`config.mk`:
```
export PLATFORM = ihp-sg13g2
export DESIGN_NAME = imem_loader
export DESIGN_NICKNAME = d
export VERILOG_FILES = /design/src/rtl/loader_pkg.sv /design/src/rtl/word_packer.sv /design/src/rtl/imem_loader.sv
export SDC_FILE = /design/constraint.sdc
export NUM_CORES = 1
export LEC_CHECK = 0
export ABC_AREA = 1
export BUFFER_PORTS_ARGS = -buffer_cell sg13g2_buf_4
export CAP_MARGIN = 20
export CORE_MARGIN = 24
export CORE_UTILIZATION = 50
export CTS_CLUSTER_SIZE = 8
export DETAILED_ROUTE_END_ITERATION = 6
export GPL_TIMING_DRIVEN = 0
export PLACE_DENSITY = 0.78
export SETUP_SLACK_MARGIN = 0.5
export SLEW_MARGIN = 20
export SYNTH_ARGS = -nofsm -noshare
export SYNTH_HDL_FRONTEND = slang
export SYNTH_HIERARCHICAL = 1
export SYNTH_SLANG_ARGS = --single-unit
```
`constraint.sdc`:
```
create_clock -name CLOCK_50 -period 2 [get_ports CLOCK_50]
set_input_delay 0.6 -clock CLOCK_50 [delete_from_list [all_inputs] [get_ports CLOCK_50]]
set_output_delay 0.6 -clock CLOCK_50 [all_outputs]
set_load 0.05 [all_outputs]
```
`src/rtl/loader_pkg.sv`:
```
// Shared constants for the instruction-memory loader: FSM encoding and stream framing.
package loader_pkg;
   localparam logic [2:0] S_IDLE   = 3'd0;
   localparam logic [2:0] S_LEN_HI = 3'd1;
   localparam logic [2:0] S_LEN_LO = 3'd2;
   localparam logic [2:0] S_DATA   = 3'd3;
   localparam logic [2:0] S_CHK    = 3'd4;
   localparam logic [2:0] S_DONE   = 3'd5;
   localparam logic [2:0] S_ERROR  = 3'd6;

   localparam int LEN_BYTES      = 2;
   localparam int BYTES_PER_WORD = 4;
endpackage

```
`src/rtl/word_packer.sv`:
```
// Big-endian byte-to-word packer; emits a one-cycle word_valid after the 4th byte.
// LOADER_CHECKSUM_EN adds a running XOR of every packed byte.
module word_packer
   import loader_pkg::*;
(
   input  logic        clk,
   input  logic        reset,
   input  logic        clear,
   input  logic        byte_en,
   input  logic [7:0]  byte_in,
   output logic        word_last,
   output logic        word_valid,
   output logic [31:0] word
`ifdef LOADER_CHECKSUM_EN
   ,
   output logic [7:0]  csum
`endif
);
   localparam logic [1:0] LAST = 2'(BYTES_PER_WORD - 1);

   logic [1:0]  cnt_q, cnt_d;
   logic [23:0] shreg_q, shreg_d;
   logic [31:0] word_q, word_d;
   logic        valid_q, valid_d;
`ifdef LOADER_CHECKSUM_EN
   logic [7:0]  csum_q, csum_d;
`endif

   assign word_last  = byte_en && (cnt_q == LAST);
   assign word_valid = valid_q;
   assign word       = word_q;
`ifdef LOADER_CHECKSUM_EN
   assign csum       = csum_q;
`endif

   always_comb begin
      cnt_d   = cnt_q;
      shreg_d = shreg_q;
      word_d  = word_q;
      valid_d = 1'b0;
`ifdef LOADER_CHECKSUM_EN
      csum_d  = csum_q;
`endif
      if (clear) begin
         cnt_d  = '0;
`ifdef LOADER_CHECKSUM_EN
         csum_d = '0;
`endif
      end else if (byte_en) begin
`ifdef LOADER_CHECKSUM_EN
         csum_d = csum_q ^ byte_in;
`endif
         if (cnt_q == LAST) begin
            word_d  = {shreg_q, byte_in};
            valid_d = 1'b1;
            cnt_d   = '0;
         end else begin
            shreg_d = {shreg_q[15:0], byte_in};
            cnt_d   = cnt_q + 2'd1;
         end
      end
   end

   always_ff @(posedge clk) begin
      if (reset) begin
         cnt_q   <= '0;
         shreg_q <= '0;
         word_q  <= '0;
         valid_q <= 1'b0;
`ifdef LOADER_CHECKSUM_EN
         csum_q  <= '0;
`endif
      end else begin
         cnt_q   <= cnt_d;
         shreg_q <= shreg_d;
         word_q  <= word_d;
         valid_q <= valid_d;
`ifdef LOADER_CHECKSUM_EN
         csum_q  <= csum_d;
`endif
      end
   end
endmodule

```
`src/rtl/imem_loader.sv`:
```
// Fills instruction memory from a length-prefixed big-endian byte stream, pausing the core meanwhile.
// Optional trailing XOR checksum byte when LOADER_CHECKSUM_EN is defined.
module imem_loader
   import loader_pkg::*;
#(
   parameter int          ADDR_W    = 8,
   parameter logic [31:0] BASE_ADDR = 32'h0
) (
   input  logic        CLOCK_50,
   input  logic        reset,
   input  logic        start,
   input  logic [7:0]  rx_data,
   input  logic        rx_valid,
   output logic        rx_ready,
   output logic        mem_we,
   output logic [31:0] mem_addr,
   output logic [31:0] mem_wdata,
   output logic        pause,
   output logic        busy,
   output logic        done,
   output logic        error,
   output logic [15:0] words_loaded
);
   localparam logic [32:0] CAP = 33'd1 << ADDR_W;

   logic [2:0]               state_q, state_d;
   logic [LEN_BYTES*8-1:0]   n_q, n_d;
   logic [15:0]              wl_q, wl_d;
   logic [15:0]              n_full;
   logic                     accept, word_last;
`ifdef LOADER_CHECKSUM_EN
   logic [7:0]               csum;
`endif

   assign rx_ready     = state_q inside {S_LEN_HI, S_LEN_LO, S_DATA, S_CHK};
   assign accept       = rx_valid && rx_ready;
   assign n_full       = {n_q[15:8], rx_data};
   // The last word's write lands the cycle after the FSM reaches DONE, so hold pause over it.
   assign pause        = rx_ready || mem_we;
   assign busy         = pause;
   assign done         = (state_q == S_DONE) && !mem_we;
   assign error        = (state_q == S_ERROR);
   assign words_loaded = wl_q;
   assign mem_addr     = BASE_ADDR + {14'b0, wl_q, 2'b00};

   word_packer u_packer (
      .clk        (CLOCK_50),
      .reset      (reset),
      .clear      (start && (state_q inside {S_IDLE, S_DONE, S_ERROR})),
      .byte_en    (accept && (state_q == S_DATA)),
      .byte_in    (rx_data),
      .word_last  (word_last),
      .word_valid (mem_we),
      .word       (mem_wdata)
`ifdef LOADER_CHECKSUM_EN
      ,
      .csum       (csum)
`endif
   );

   always_comb begin
      state_d = state_q;
      n_d     = n_q;
      wl_d    = wl_q;
      if (mem_we) wl_d = wl_q + 16'd1;
      case (state_q)
         S_IDLE, S_DONE, S_ERROR:
            if (start) begin
               state_d = S_LEN_HI;
               wl_d    = '0;
            end
         S_LEN_HI:
            if (accept) begin
               n_d[15:8] = rx_data;
               state_d   = S_LEN_LO;
            end
         S_LEN_LO:
            if (accept) begin
               n_d = n_full;
               if (n_full == 16'd0)               state_d = S_DONE;
               else if ({17'b0, n_full} > CAP)    state_d = S_ERROR;
               else                               state_d = S_DATA;
            end
         // Words never complete closer than 4 cycles apart, so no write is pending here.
         S_DATA:
            if (word_last && (wl_q + 16'd1 == n_q)) begin
`ifdef LOADER_CHECKSUM_EN
               state_d = S_CHK;
`else
               state_d = S_DONE;
`endif
            end
`ifdef LOADER_CHECKSUM_EN
         S_CHK:
            if (accept) state_d = (rx_data == csum) ? S_DONE : S_ERROR;
`endif
         default: state_d = S_IDLE;
      endcase
   end

   always_ff @(posedge CLOCK_50) begin
      if (reset) begin
         state_q <= S_IDLE;
         n_q     <= '0;
         wl_q    <= '0;
      end else begin
         state_q <= state_d;
         n_q     <= n_d;
         wl_q    <= wl_d;
      end
   end
endmodule

```
==> impl_results.md, run 1 <==
- Io pins: 98
- Diode count: 0
- Mapped Area: a little over 9000 um2
- Average wire per standard cell: 22.47 um
- Die Y: between 150 and 200 um
- Max-fanout violation count: 1
- Critical Path Fanout Max: 3
- Status: complete, but fails checks
- Peak supply drop: between 5 and 6 mV
- Setup Skew: 0.007284 ns
- Critical Path End: state_q[1]
- CP required: 2.22 ns
- CP Capture Type: flop
- Int Power: approximately 3.9 mW
- Post-synth top area cell: dfrbpq_1
- CTS tree: done
- Worst reg-to-reg path cell count: 22
- Reg2Reg Setup Slack: -0.01 ns
- Synth area leaders: dfrbpq_1, nand2_1, nor2b_1
- Fraction of layout cells with a size suffix above 1: 0.2111
- Post-route ant nets: 0
- Crit. Startpoint: u_packer/cnt_q[1]
- Max Cap Viol: 0
- Sequential fraction of the synthesis area: 0.4921
- Die width: 184.8 um
- Flop pwr share: 0.539
- Ys flop type: dfrbpq_1
- Initial antenna violation count: 0
- P_sw: around 1.2 mW
- Setup_tns: -0.01285 ns
- Via density: about 5.3
- Mean Syn Cell Area: about 14 um2
- Largest net degree at the start of global routing: 17
- Global placement routability congestion: 0.5297
- Switching share of power: 0.2286
- TritonCTS Buffers: 17
- Post-place setup slack: -0.3767 ns
- Post-layout min period: 2.013 ns
- # Taps: 0
- Placed cell areas: between 10,000 and 15,000 um2
- H-tree depth: 4
- DRC viols: 0
- Crit path DAT: 2.23 ns
- Overall Global Routing Usage: 0.08381
- Clk sinks: 94
- PD cells: 384.3 nW/um2
- Max-Slew Margin vs Limit: 0.8923
- Die ar.: 34,150 um2
- Slew Limit Fails: 0
- Most frequent cells in the layout: nand2_1, buf_1, tiehi
- Fmax: 496.8 MHz
- Vias in the first global route: ~4,900
- Min-Delay Path Class: flop to flop
- Yosys top cell area share: 0.4921
- RSZ-0062 raised after global routing: yes
- Port-buffer cells: 81
- HPWL Detailed: 16,240 um
- Final WL: 22,350 um
- First-pass GRT wire length: 32,440 um
- Fin worst setup slack: -0.01285 ns
- Root cell of the clock tree: buf_4
- Core ar.: roughly 18,000 um2
- Clock latency at the later pin of the worst-skew pair: 0.34 ns
- Cells after synthesis: 687
- Tcrit/Tclk final: 1.006
- Initial cell density of the core: 0.5171
- Number of detailed-route iterations in the first pass: 4
- Cell row count: 35
- Static Leak: 409.3 nW
- Hold Vio Cnt, Final: 0
- DRT iter0 DRCs: 431
- Via count: 5,227
- Register bit total from synthesis: between 90 and 100
- Gr ovfl total: 0
- Finished Layout Cells: 995
- Distinct cells, synth: 26
- Synth warn: 4
- Clk pwr share: 0.228
- Cell area after layout: 13,290 um2
- Total Nets Final: between 900 and 1,000
- Setup Viol. Count Final: 1
- Worst slew pin tran: roughly 0.27 ns
- Commonest non-fill, non-tap cell in the layout: nand2_1
- P&R area growth vs syn: 41.95%
- Comb power frac: 0.233
- Violated checks: max-fanout violations, negative setup slack
- R2r endpoint: state_q[1]
- CP Launch Type: flop
- Reg2reg start: u_packer/cnt_q[1]
- CP Class: flop to flop
- # placed instances: between 900 and 1,000
- Hold-fix buffers, CTS: 0
- Clock buffer depth: 2
- Worst-path clk slew: 0.04 ns
[critical path, cell delays in order, from the launching register on]
cell      delay (ns)
dfrbpq_2        0.19
nand2_2         0.05
buf_2           0.09
buf_8           0.08
buf_16          0.07
buf_16          0.07
nor2_2          0.08
nand2_2         0.06
nor2_2          0.07
nand2_2         0.05
nor2_2          0.06
nand2_2         0.06
nor2_2          0.06
nand3_1         0.10
nor3_2          0.11
nand3_1         0.11
nor3_2          0.08
nand3_1         0.12
nor3_2          0.11
nand2_2         0.08
nand2_2         0.06
nand2_2         0.06
nor2b_2         0.08
[synth_stat cells, types with 5 or more instances]
cell type,instances
a21oi_1,33
buf_1,47
buf_2,10
dfrbpq_1,94
inv_1,78
nand2_1,164
nand2_2,5
nand2b_1,34
nand3_1,44
nor2_1,38
nor2b_1,65
nor3_1,15
nor3_2,5
o21ai_1,26
xnor2_1,5
[final cells by class]
| class | instances | area [um2] |
|---|---|---|
| fillers | 804 | 4814 |
| flip-flops and latches | 94 | 4621 |
| multi-input cells | 453 | 4023 |
| repair buffers | 170 | 2306 |
| tie cells | 110 | 798.3 |
| plain buffers | 58 | 584.2 |
| clock buffers | 29 | 479.0 |
| inverters | 79 | 462.7 |
| clock inverters | 2 | 10.89 |
[sequential cells by signal, summed over array words and instances (netlist names)]
| name | cells |
|---|---|
| u_packer/word | 32 |
| u_packer/word_valid | 1 |
| u_packer/shreg_q | 24 |
| u_packer/cnt_q | 2 |
| n_q | 16 |
| state_q | 3 |
| words_loaded | 16 |
[metal layers]
| layer | GRT usage | vias to the layer above | wire, um |
|---|---|---|---|
| Metal5 | 0 | - | 18 |
| Metal4 | 0.005962 | 4 | 1729 |
| Metal3 | 0.1155 | 251 | 8436 |
| Metal2 | 0.2272 | 2296 | 12170 |
| Metal1 | - | 2676 | - |
[power by group through the flow]
stage	combinational (mW)	clock [mW]	sequential (mW)
after CTS	0.969	1.19	2.75
after global placement	0.759	0	2.77
after global routing	1.28	1.26	2.76
after detailed placement	0.795	0	2.78
after floorplan	0.569	0	2.77
final	1.19	1.16	2.75
[timing repair]
action	CTS	global route
gates resized for setup	44	72
setup buffers	21	41
pin swaps	24	31
setup endpoints to repair	66	81
[stage by stage]
step	utilization	hold slack, ns	total power [mW]
global placement	0.6291	0.2751	3.533
detailed placement	0.6399	0.3027	3.573
global route	0.7340	0.3341	5.302
floorplan	-	0.2645	3.337
CTS	0.6924	0.3157	4.901
finish	0.7340	0.3096	5.106
[cells by family after synthesis]
logic type	share of synthesized area
flops	0.4921
simple gates	0.3401
other cells	0.002326
xor+xnor	0.009306
buf+inv	0.09384
compound gates	0.06242
[how the worst min path moves through the flow]
| stage | startpoint | end | cells past startpoint |
|---|---|---|---|
| 2_1_floorplan | u_packer/cnt_q[1] | u_packer/cnt_q[1] | 2 |
| 3_3_place_gp | u_packer/cnt_q[1] | u_packer/cnt_q[1] | 2 |
| 3_5_place_dp | n_q[3] | n_q[3] | 2 |
| 4_1_cts | n_q[5] | n_q[5] | 2 |
| 5_1_grt | n_q[5] | n_q[5] | 2 |
| 6_report | n_q[5] | n_q[5] | 2 |
Power figures use the tool's default switching activity.
==> inputs of run 2 (changes only) <==
--- a/config.mk
+++ b/config.mk
@@ -9,11 +9,11 @@
 export BUFFER_PORTS_ARGS = -buffer_cell sg13g2_buf_4
 export CAP_MARGIN = 20
 export CORE_MARGIN = 24
-export CORE_UTILIZATION = 50
+export CORE_UTILIZATION = 51
 export CTS_CLUSTER_SIZE = 8
 export DETAILED_ROUTE_END_ITERATION = 6
 export GPL_TIMING_DRIVEN = 0
-export PLACE_DENSITY = 0.78
+export PLACE_DENSITY = 0.79
 export SETUP_SLACK_MARGIN = 0.5
 export SLEW_MARGIN = 20
 export SYNTH_ARGS = -nofsm -noshare
==> impl_results.md, run 2 (synthesis results as in run 1) <==
- Post-layout min period: 1.986 ns (was 2.013 ns)
- Port-buffer cells: 81 (unchanged)
- Max-Slew Margin vs Limit: 0.8636 (was 0.8923)
- Worst-path clk slew: 0.04 ns (about the same)
- Max Cap Viol: 0 (unchanged)
- P&R area growth vs syn: 37.77% (was 41.95%)
- Fillers: 818 (was 804)
- Root cell of the clock tree: buf_4 (unchanged)
- Final WL: 21,610 um (was 22,350 um)
- Total power: 4.970 mW (was 5.106 mW)
- Fraction of layout cells with a size suffix above 1: 0.2053 (was 0.2111)
- Reg2Reg Setup Slack: 0.01 ns (was -0.01 ns)
- R2r endpoint: state_q[2] (was state_q[1])
- Critical Path End: state_q[2] (was state_q[1])
- Min Hold Slack: 0.3022 ns (was 0.3096 ns)
- Average wire per standard cell: 22.19 um (was 22.47 um)
- Most frequent cells in the layout: nand2_1, buf_1, tiehi (unchanged)
- Number of detailed-route iterations in the first pass: 5 (was 4)
- Crit. Startpoint: words_loaded[2] (was u_packer/cnt_q[1])
- Via density: 5.177 (was 5.253)
- Tcrit/Tclk final: 0.9928 (was 1.006)
- Core ar.: 17,910 um2 (was 18,100 um2)
- Overall Global Routing Usage: 0.08578 (was 0.08381)
- Global placement routability congestion: 0.5190 (was 0.5297)
- CP Launch Type: flop (unchanged)
- # Taps: 0 (unchanged)
- CP Class: flop to flop (unchanged)
- HPWL Detailed: 16,390 um (was 16,240 um)
- Peak supply drop: 6.874 mV (was 5.953 mV)
- Largest net degree at the start of global routing: 17 (unchanged)
- Reg2reg start: words_loaded[2] (was u_packer/cnt_q[1])
- Static Leak: 411.2 nW (was 409.3 nW)
- CP required: 2.22 ns (about the same)
- Initial antenna violation count: 0 (unchanged)
- Clk sinks: 94 (unchanged)
- Status: complete, but fails checks (unchanged)
- TritonCTS Buffers: 17 (unchanged)
- Fmax: 503.6 MHz (was 496.8 MHz)
- Setup Viol. Count Final: 0 (was 1)
- DRT iter0 DRCs: 317 (was 431)
- Clock buffer depth: 2 (unchanged)
- Final Util: 0.7200 (was 0.7340)
- Max-fanout violation count: 1 (unchanged)
- CP Capture Type: flop (unchanged)
- Clock latency at the later pin of the worst-skew pair: 0.34 ns (about the same)
- Die Y: 183.5 um (was 184.8 um)
- Worst reg-to-reg path cell count: 14 (was 22)
- Crit path DAT: 2.20 ns (was 2.23 ns)
- Via count: 5,042 (was 5,227)
- Commonest non-fill, non-tap cell in the layout: nand2_1 (unchanged)
- Initial cell density of the core: 0.5226 (was 0.5171)
- Io pins: 98 (unchanged)
- Critical Path Fanout Max: 4 (was 3)
- Cell row count: 35 (unchanged)
- Die ar.: 33,660 um2 (was 34,150 um2)
- Post-route ant nets: 0 (unchanged)
- Min-Delay Path Class: flop to flop (unchanged)
- Setup Skew: 0.006435 ns (was 0.007284 ns)
- Die width: 183.5 um (was 184.8 um)
- Diode count: 0 (unchanged)
- Number of flip-flops in the largest register: 32 (unchanged)
- Violated checks: max-fanout violations (was max-fanout violations, negative setup slack)
- PD cells: 385.5 nW/um2 (was 384.3 nW/um2)
- H-tree depth: 4 (unchanged)
- Vias in the first global route: 5,000 (was 4,930)
- RSZ-0062 raised after global routing: yes (unchanged)
- Slew Limit Fails: 0 (unchanged)
- DRC viols: 0 (unchanged)
- First-pass GRT wire length: 33,180 um (was 32,440 um)
- Worst slew pin tran: 0.3421 ns (was 0.2701 ns)
- CTS tree: done (unchanged)
- Gr ovfl total: 0 (unchanged)
- Total Nets Final: 973 (was 995)
- Hold Vio Cnt, Final: 0 (unchanged)
[run 2: through the flow]
| step | cells | setup TNS [ns] | setup slack, ns | area, um2 |
|---|---|---|---|---|
| finish | 974 | 0 | 0.01435 | 12890 |
| global placement | 875 | -1.106 | -0.3795 | 11390 |
| CTS | 961 | -0.2972 | -0.1093 | 12640 |
| detailed placement | 902 | -1.307 | -0.4459 | 11580 |
| floorplan | 794 | 0 | 0.06345 | 10210 |
| global route | 974 | -0.4580 | -0.1603 | 12890 |
[run 2: worst min-delay path by stage]
stage	startpoint	end	slack (ns)	depth (start not counted)
after global placement	u_packer/cnt_q[1]	u_packer/cnt_q[1]	0.28	2
after floorplan	u_packer/cnt_q[1]	u_packer/cnt_q[1]	0.26	2
after CTS	u_packer/cnt_q[1]	u_packer/cnt_q[1]	0.30	2
final	u_packer/cnt_q[1]	u_packer/cnt_q[1]	0.30	2
after detailed placement	u_packer/cnt_q[1]	u_packer/cnt_q[1]	0.29	2
after global routing	u_packer/cnt_q[1]	u_packer/cnt_q[1]	0.31	2
[run 2: cell type report]
class / instances / area [um2] / area share
timing repair buffer: 148 / 1972 / 0.1530
tie: 110 / 798.3 / 0.06192
sequential: 94 / 4625 / 0.3587
clock inverter: 2 / 10.89 / 0.0008444
buffer: 58 / 524.4 / 0.04067
inverter: 79 / 455.4 / 0.03532
multi-input combinational: 453 / 4021 / 0.3119
clock buffer: 30 / 486.3 / 0.03771
[run 2: where the power goes]
part | internal [mW] | switching [mW] | total [mW]
logic | 0.442 | 0.598 | 1.04
registers | 2.71 | 0.0422 | 2.75
clock network | 0.680 | 0.496 | 1.18
total | 3.83 | 1.14 | 4.97
[run 2: critical path, stage by stage (launching register included)]
cell and delay, ns:
dfrbpq_2 0.20, nand3_1 0.14, nor3_2 0.14, nand3_1 0.14, nor3_2 0.15, nand4_1 0.16
buf_4 0.13, nor3_2 0.11, xor2_1 0.22, nor2_1 0.09, nor3_2 0.11, nand2_2 0.09
nand2_2 0.06, nor2_1 0.05, nor2b_1 0.06
[run 2: what timing repair did]
item                                    CTS  global route
hold buffers                              0             0
resized for setup                        54            35
endpoints found under the setup margin   63            82
pin swaps                                23            22
setup buffers                            27            13
[run 2: per-layer routing]
layer,track usage,wire length [um],vias up
Metal1,-,-,2628
Metal2,0.2299,11720,2189
Metal3,0.1197,8337,223
Metal4,0.007067,1552,2
Metal5,0,6,-
==> inputs of run 3 (changes only) <==
--- a/config.mk
+++ b/config.mk
@@ -6,7 +6,7 @@
 export NUM_CORES = 1
 export LEC_CHECK = 0
 export ABC_AREA = 1
-export BUFFER_PORTS_ARGS = -buffer_cell sg13g2_buf_4
+export BUFFER_PORTS_ARGS = -buffer_cell sg13g2_buf_2
 export CAP_MARGIN = 20
 export CORE_MARGIN = 24
 export CORE_UTILIZATION = 51
@@ -15,7 +15,6 @@
 export GPL_TIMING_DRIVEN = 0
 export PLACE_DENSITY = 0.79
 export SETUP_SLACK_MARGIN = 0.5
-export SLEW_MARGIN = 20
 export SYNTH_ARGS = -nofsm -noshare
 export SYNTH_HDL_FRONTEND = slang
 export SYNTH_HIERARCHICAL = 1
==> impl_results.md, run 3 (synthesis results as in run 1) <==
- Status: complete, but fails checks (unchanged)
- Violated checks: max-fanout violations, negative setup slack (was max-fanout violations)
- Fin worst setup slack: -0.3681 ns (was 0.01435 ns)
- Clk sinks: 94 (unchanged)
- Diode count: 0 (unchanged)
- First-pass GRT wire length: 33,520 um (was 33,180 um)
- Post-layout min period: 2.368 ns (was 1.986 ns)
- Average wire per standard cell: 24.13 um (was 22.19 um)
- Commonest non-fill, non-tap cell in the layout: buf_1 (was nand2_1)
- Post-route ant nets: 0 (unchanged)
- Number of flip-flops in the largest register: 32 (unchanged)
- Global placement routability congestion: 0.5173 (was 0.5190)
- Via density: 5.452 (was 5.177)
- Crit path depth: 30 (was 14)
- Total power: 5.183 mW (was 4.970 mW)
- HPWL Detailed: 16,200 um (was 16,390 um)
- RSZ-0062 raised after global routing: yes (unchanged)
- Number of detailed-route iterations in the first pass: 5 (unchanged)
- Max-fanout violation count: 1 (unchanged)
- Io pins: 98 (unchanged)
- Static Leak: 378.6 nW (was 411.2 nW)
- CTS tree: done (unchanged)
- Fraction of layout cells with a size suffix above 1: 0.3049 (was 0.2053)
- Die Y: 183.5 um (unchanged)
- Via count: 5,616 (was 5,042)
- Fillers: 683 (was 818)
- CP Launch Type: flop (unchanged)
- Crit path max-delay family: buffers and inverters (was simple AND/OR/NAND/NOR gates)
- Finished Layout Cells: 1,030 (was 974)
- Setup Viol. Count Final: 5 (was 0)
- WL Metal2: 13,300 um (was 11,720 um)
- Root cell of the clock tree: buf_4 (unchanged)
- CP Class: flop to flop (unchanged)
- H-tree depth: 4 (unchanged)
- Initial cell density of the core: 0.5226 (unchanged)
- Worst slew pin tran: 0.3104 ns (was 0.3421 ns)
- Max Cap Viol: 0 (unchanged)
- Tcrit/Tclk final: 1.184 (was 0.9928)
- Cell row count: 35 (unchanged)
- Slew Limit Fails: 0 (unchanged)
- Buf/Inv on CP: 27 (was 1)
- Overall Global Routing Usage: 0.08732 (was 0.08578)
- Crit path DAT: 2.60 ns (was 2.20 ns)
- Top Metal Used: Metal5 (unchanged)
- Min-Delay Path Class: flop to flop (unchanged)
- # placed instances: 902 (unchanged)
- Clock latency at the later pin of the worst-skew pair: 0.34 ns (about the same)
- Largest net degree at the start of global routing: 17 (unchanged)
- Worst reg-to-reg path cell count: 30 (was 14)
- Critical Path Fanout Max: 2 (was 4)
- Clock buffer depth: 2 (unchanged)
- Die ar.: 33,660 um2 (unchanged)
- CP Capture Type: flop (unchanged)
- Hold path cells: 2 (unchanged)
- Core ar.: 17,910 um2 (unchanged)
- Hold Vio Cnt, Final: 0 (unchanged)
- Most frequent cells in the layout: buf_1, tiehi, buf_2 (was nand2_1, buf_1, tiehi)
- Peak supply drop: 9.790 mV (was 6.874 mV)
- Gr ovfl total: 0 (unchanged)
- CP max-delay cell: dfrbpq_2 (was xor2_1)
- Setup Skew: 0.004193 ns (was 0.006435 ns)
- Die width: 183.5 um (unchanged)
- Worst-path clk slew: 0.04 ns (about the same)
- Total Nets Final: 1,029 (was 973)
- Hold-fix buffers, CTS: 0 (unchanged)
- Initial antenna violation count: 0 (unchanged)
- Vias in the first global route: 5,034 (was 5,000)
- P&R area growth vs syn: 48.88% (was 37.77%)
- Final WL: 24,850 um (was 21,610 um)
- PD cells: 372.0 nW/um2 (was 385.5 nW/um2)
- TritonCTS Buffers: 17 (unchanged)
- Critical Path Most Common Cell: buf_1 (was nor3_2)
- CP max stage delay: 0.20 ns (was 0.22 ns)
- Routed length on Metal3: 9127 um (was 8337 um)
- DRT iter0 DRCs: 496 (was 317)
- Port-buffer cells: 81 (unchanged)
- Fmax: 422.3 MHz (was 503.6 MHz)
- CP required: 2.23 ns (was 2.22 ns)
- Metal4 WL: 2397 um (was 1552 um)
- # Taps: 0 (unchanged)
- Min Hold Slack: 0.3073 ns (was 0.3022 ns)
- Max-Slew Margin vs Limit: 0.8762 (was 0.8636)
- DRC viols: 0 (unchanged)
[run 3: changes by cell type in the layout (fill, tap and decap cells not counted), moves of 2 or more]
cell / before / now
buf_1: 104 / 136
inv_1: 75 / 73
buf_8: 31 / 42
inv_2: 4 / 6
buf_2: 17 / 90
nand2_1: 149 / 80
nor2b_2: 1 / 20
buf_16: 4 / 18
buf_4: 80 / 6
nand2_2: 20 / 89
nor2b_1: 64 / 45
[run 3: worst paths after layout]
| check | start | endpoint | slack (ns) |
|---|---|---|---|
| setup reg to reg | u_packer/cnt_q[1] | u_packer/cnt_q[1] | -0.37 |
| setup / recovery | u_packer/cnt_q[1] | u_packer/cnt_q[1] | -0.37 |
| hold / removal | n_q[5] | n_q[5] | 0.31 |
| hold reg to reg | n_q[5] | n_q[5] | 0.31 |
[run 3: stage by stage]
| step | setup TNS [ns] | utilization | instance area, um2 | setup WS, ns |
|---|---|---|---|---|
| floorplan | 0 | - | 10210 | 0.06345 |
| global route | -1.590 | 0.7780 | 13930 | -0.5247 |
| CTS | -0.3010 | 0.7027 | 12580 | -0.09249 |
| detailed placement | -1.177 | 0.6221 | 11140 | -0.4001 |
| global placement | -1.128 | 0.6111 | 10940 | -0.3869 |
| finish | -0.6762 | 0.7780 | 13930 | -0.3681 |
[run 3: routing by layer]
| layer | vias to the layer above | track usage |
|---|---|---|
| Metal5 | - | 0 |
| Metal4 | 2 | 0.003867 |
| Metal3 | 339 | 0.1187 |
| Metal2 | 2534 | 0.2415 |
| Metal1 | 2741 | - |
[run 3: what timing repair did]
| item | CTS | global route |
|---|---|---|
| pin swaps | 30 | 21 |
| endpoints found under the setup margin | 65 | 90 |
| setup buffers | 58 | 38 |
| resized for setup | 78 | 180 |
| endpoints found under the hold margin | 0 | 0 |
[run 3: layout make-up]
type | count | area [um2] | area share
Sequential cell | 94 | 4623 | 0.3318
Clock inverter | 2 | 10.89 | 0.0007814
Clock buffer | 30 | 486.3 | 0.03490
Buffer | 58 | 693.1 | 0.04975
Inverter | 79 | 459.0 | 0.03295
Timing Repair Buffer | 204 | 2518 | 0.1808
Multi-Input combinational cell | 453 | 4344 | 0.3118
Tie cell | 110 | 798.3 | 0.05730
[run 3: worst reg2reg max path, delay by kind of cell, from the launching register on]
kind	cells	stage delay, ns
buffers and inverters	27	1.89
DFF	1	0.20
and+or+nand+nor	3	0.16
[run 3: report_power, final]
part / internal (mW) / switching [mW]
clock: 0.680 / 0.521
combinational: 0.554 / 0.670
sequential: 2.71 / 0.0456
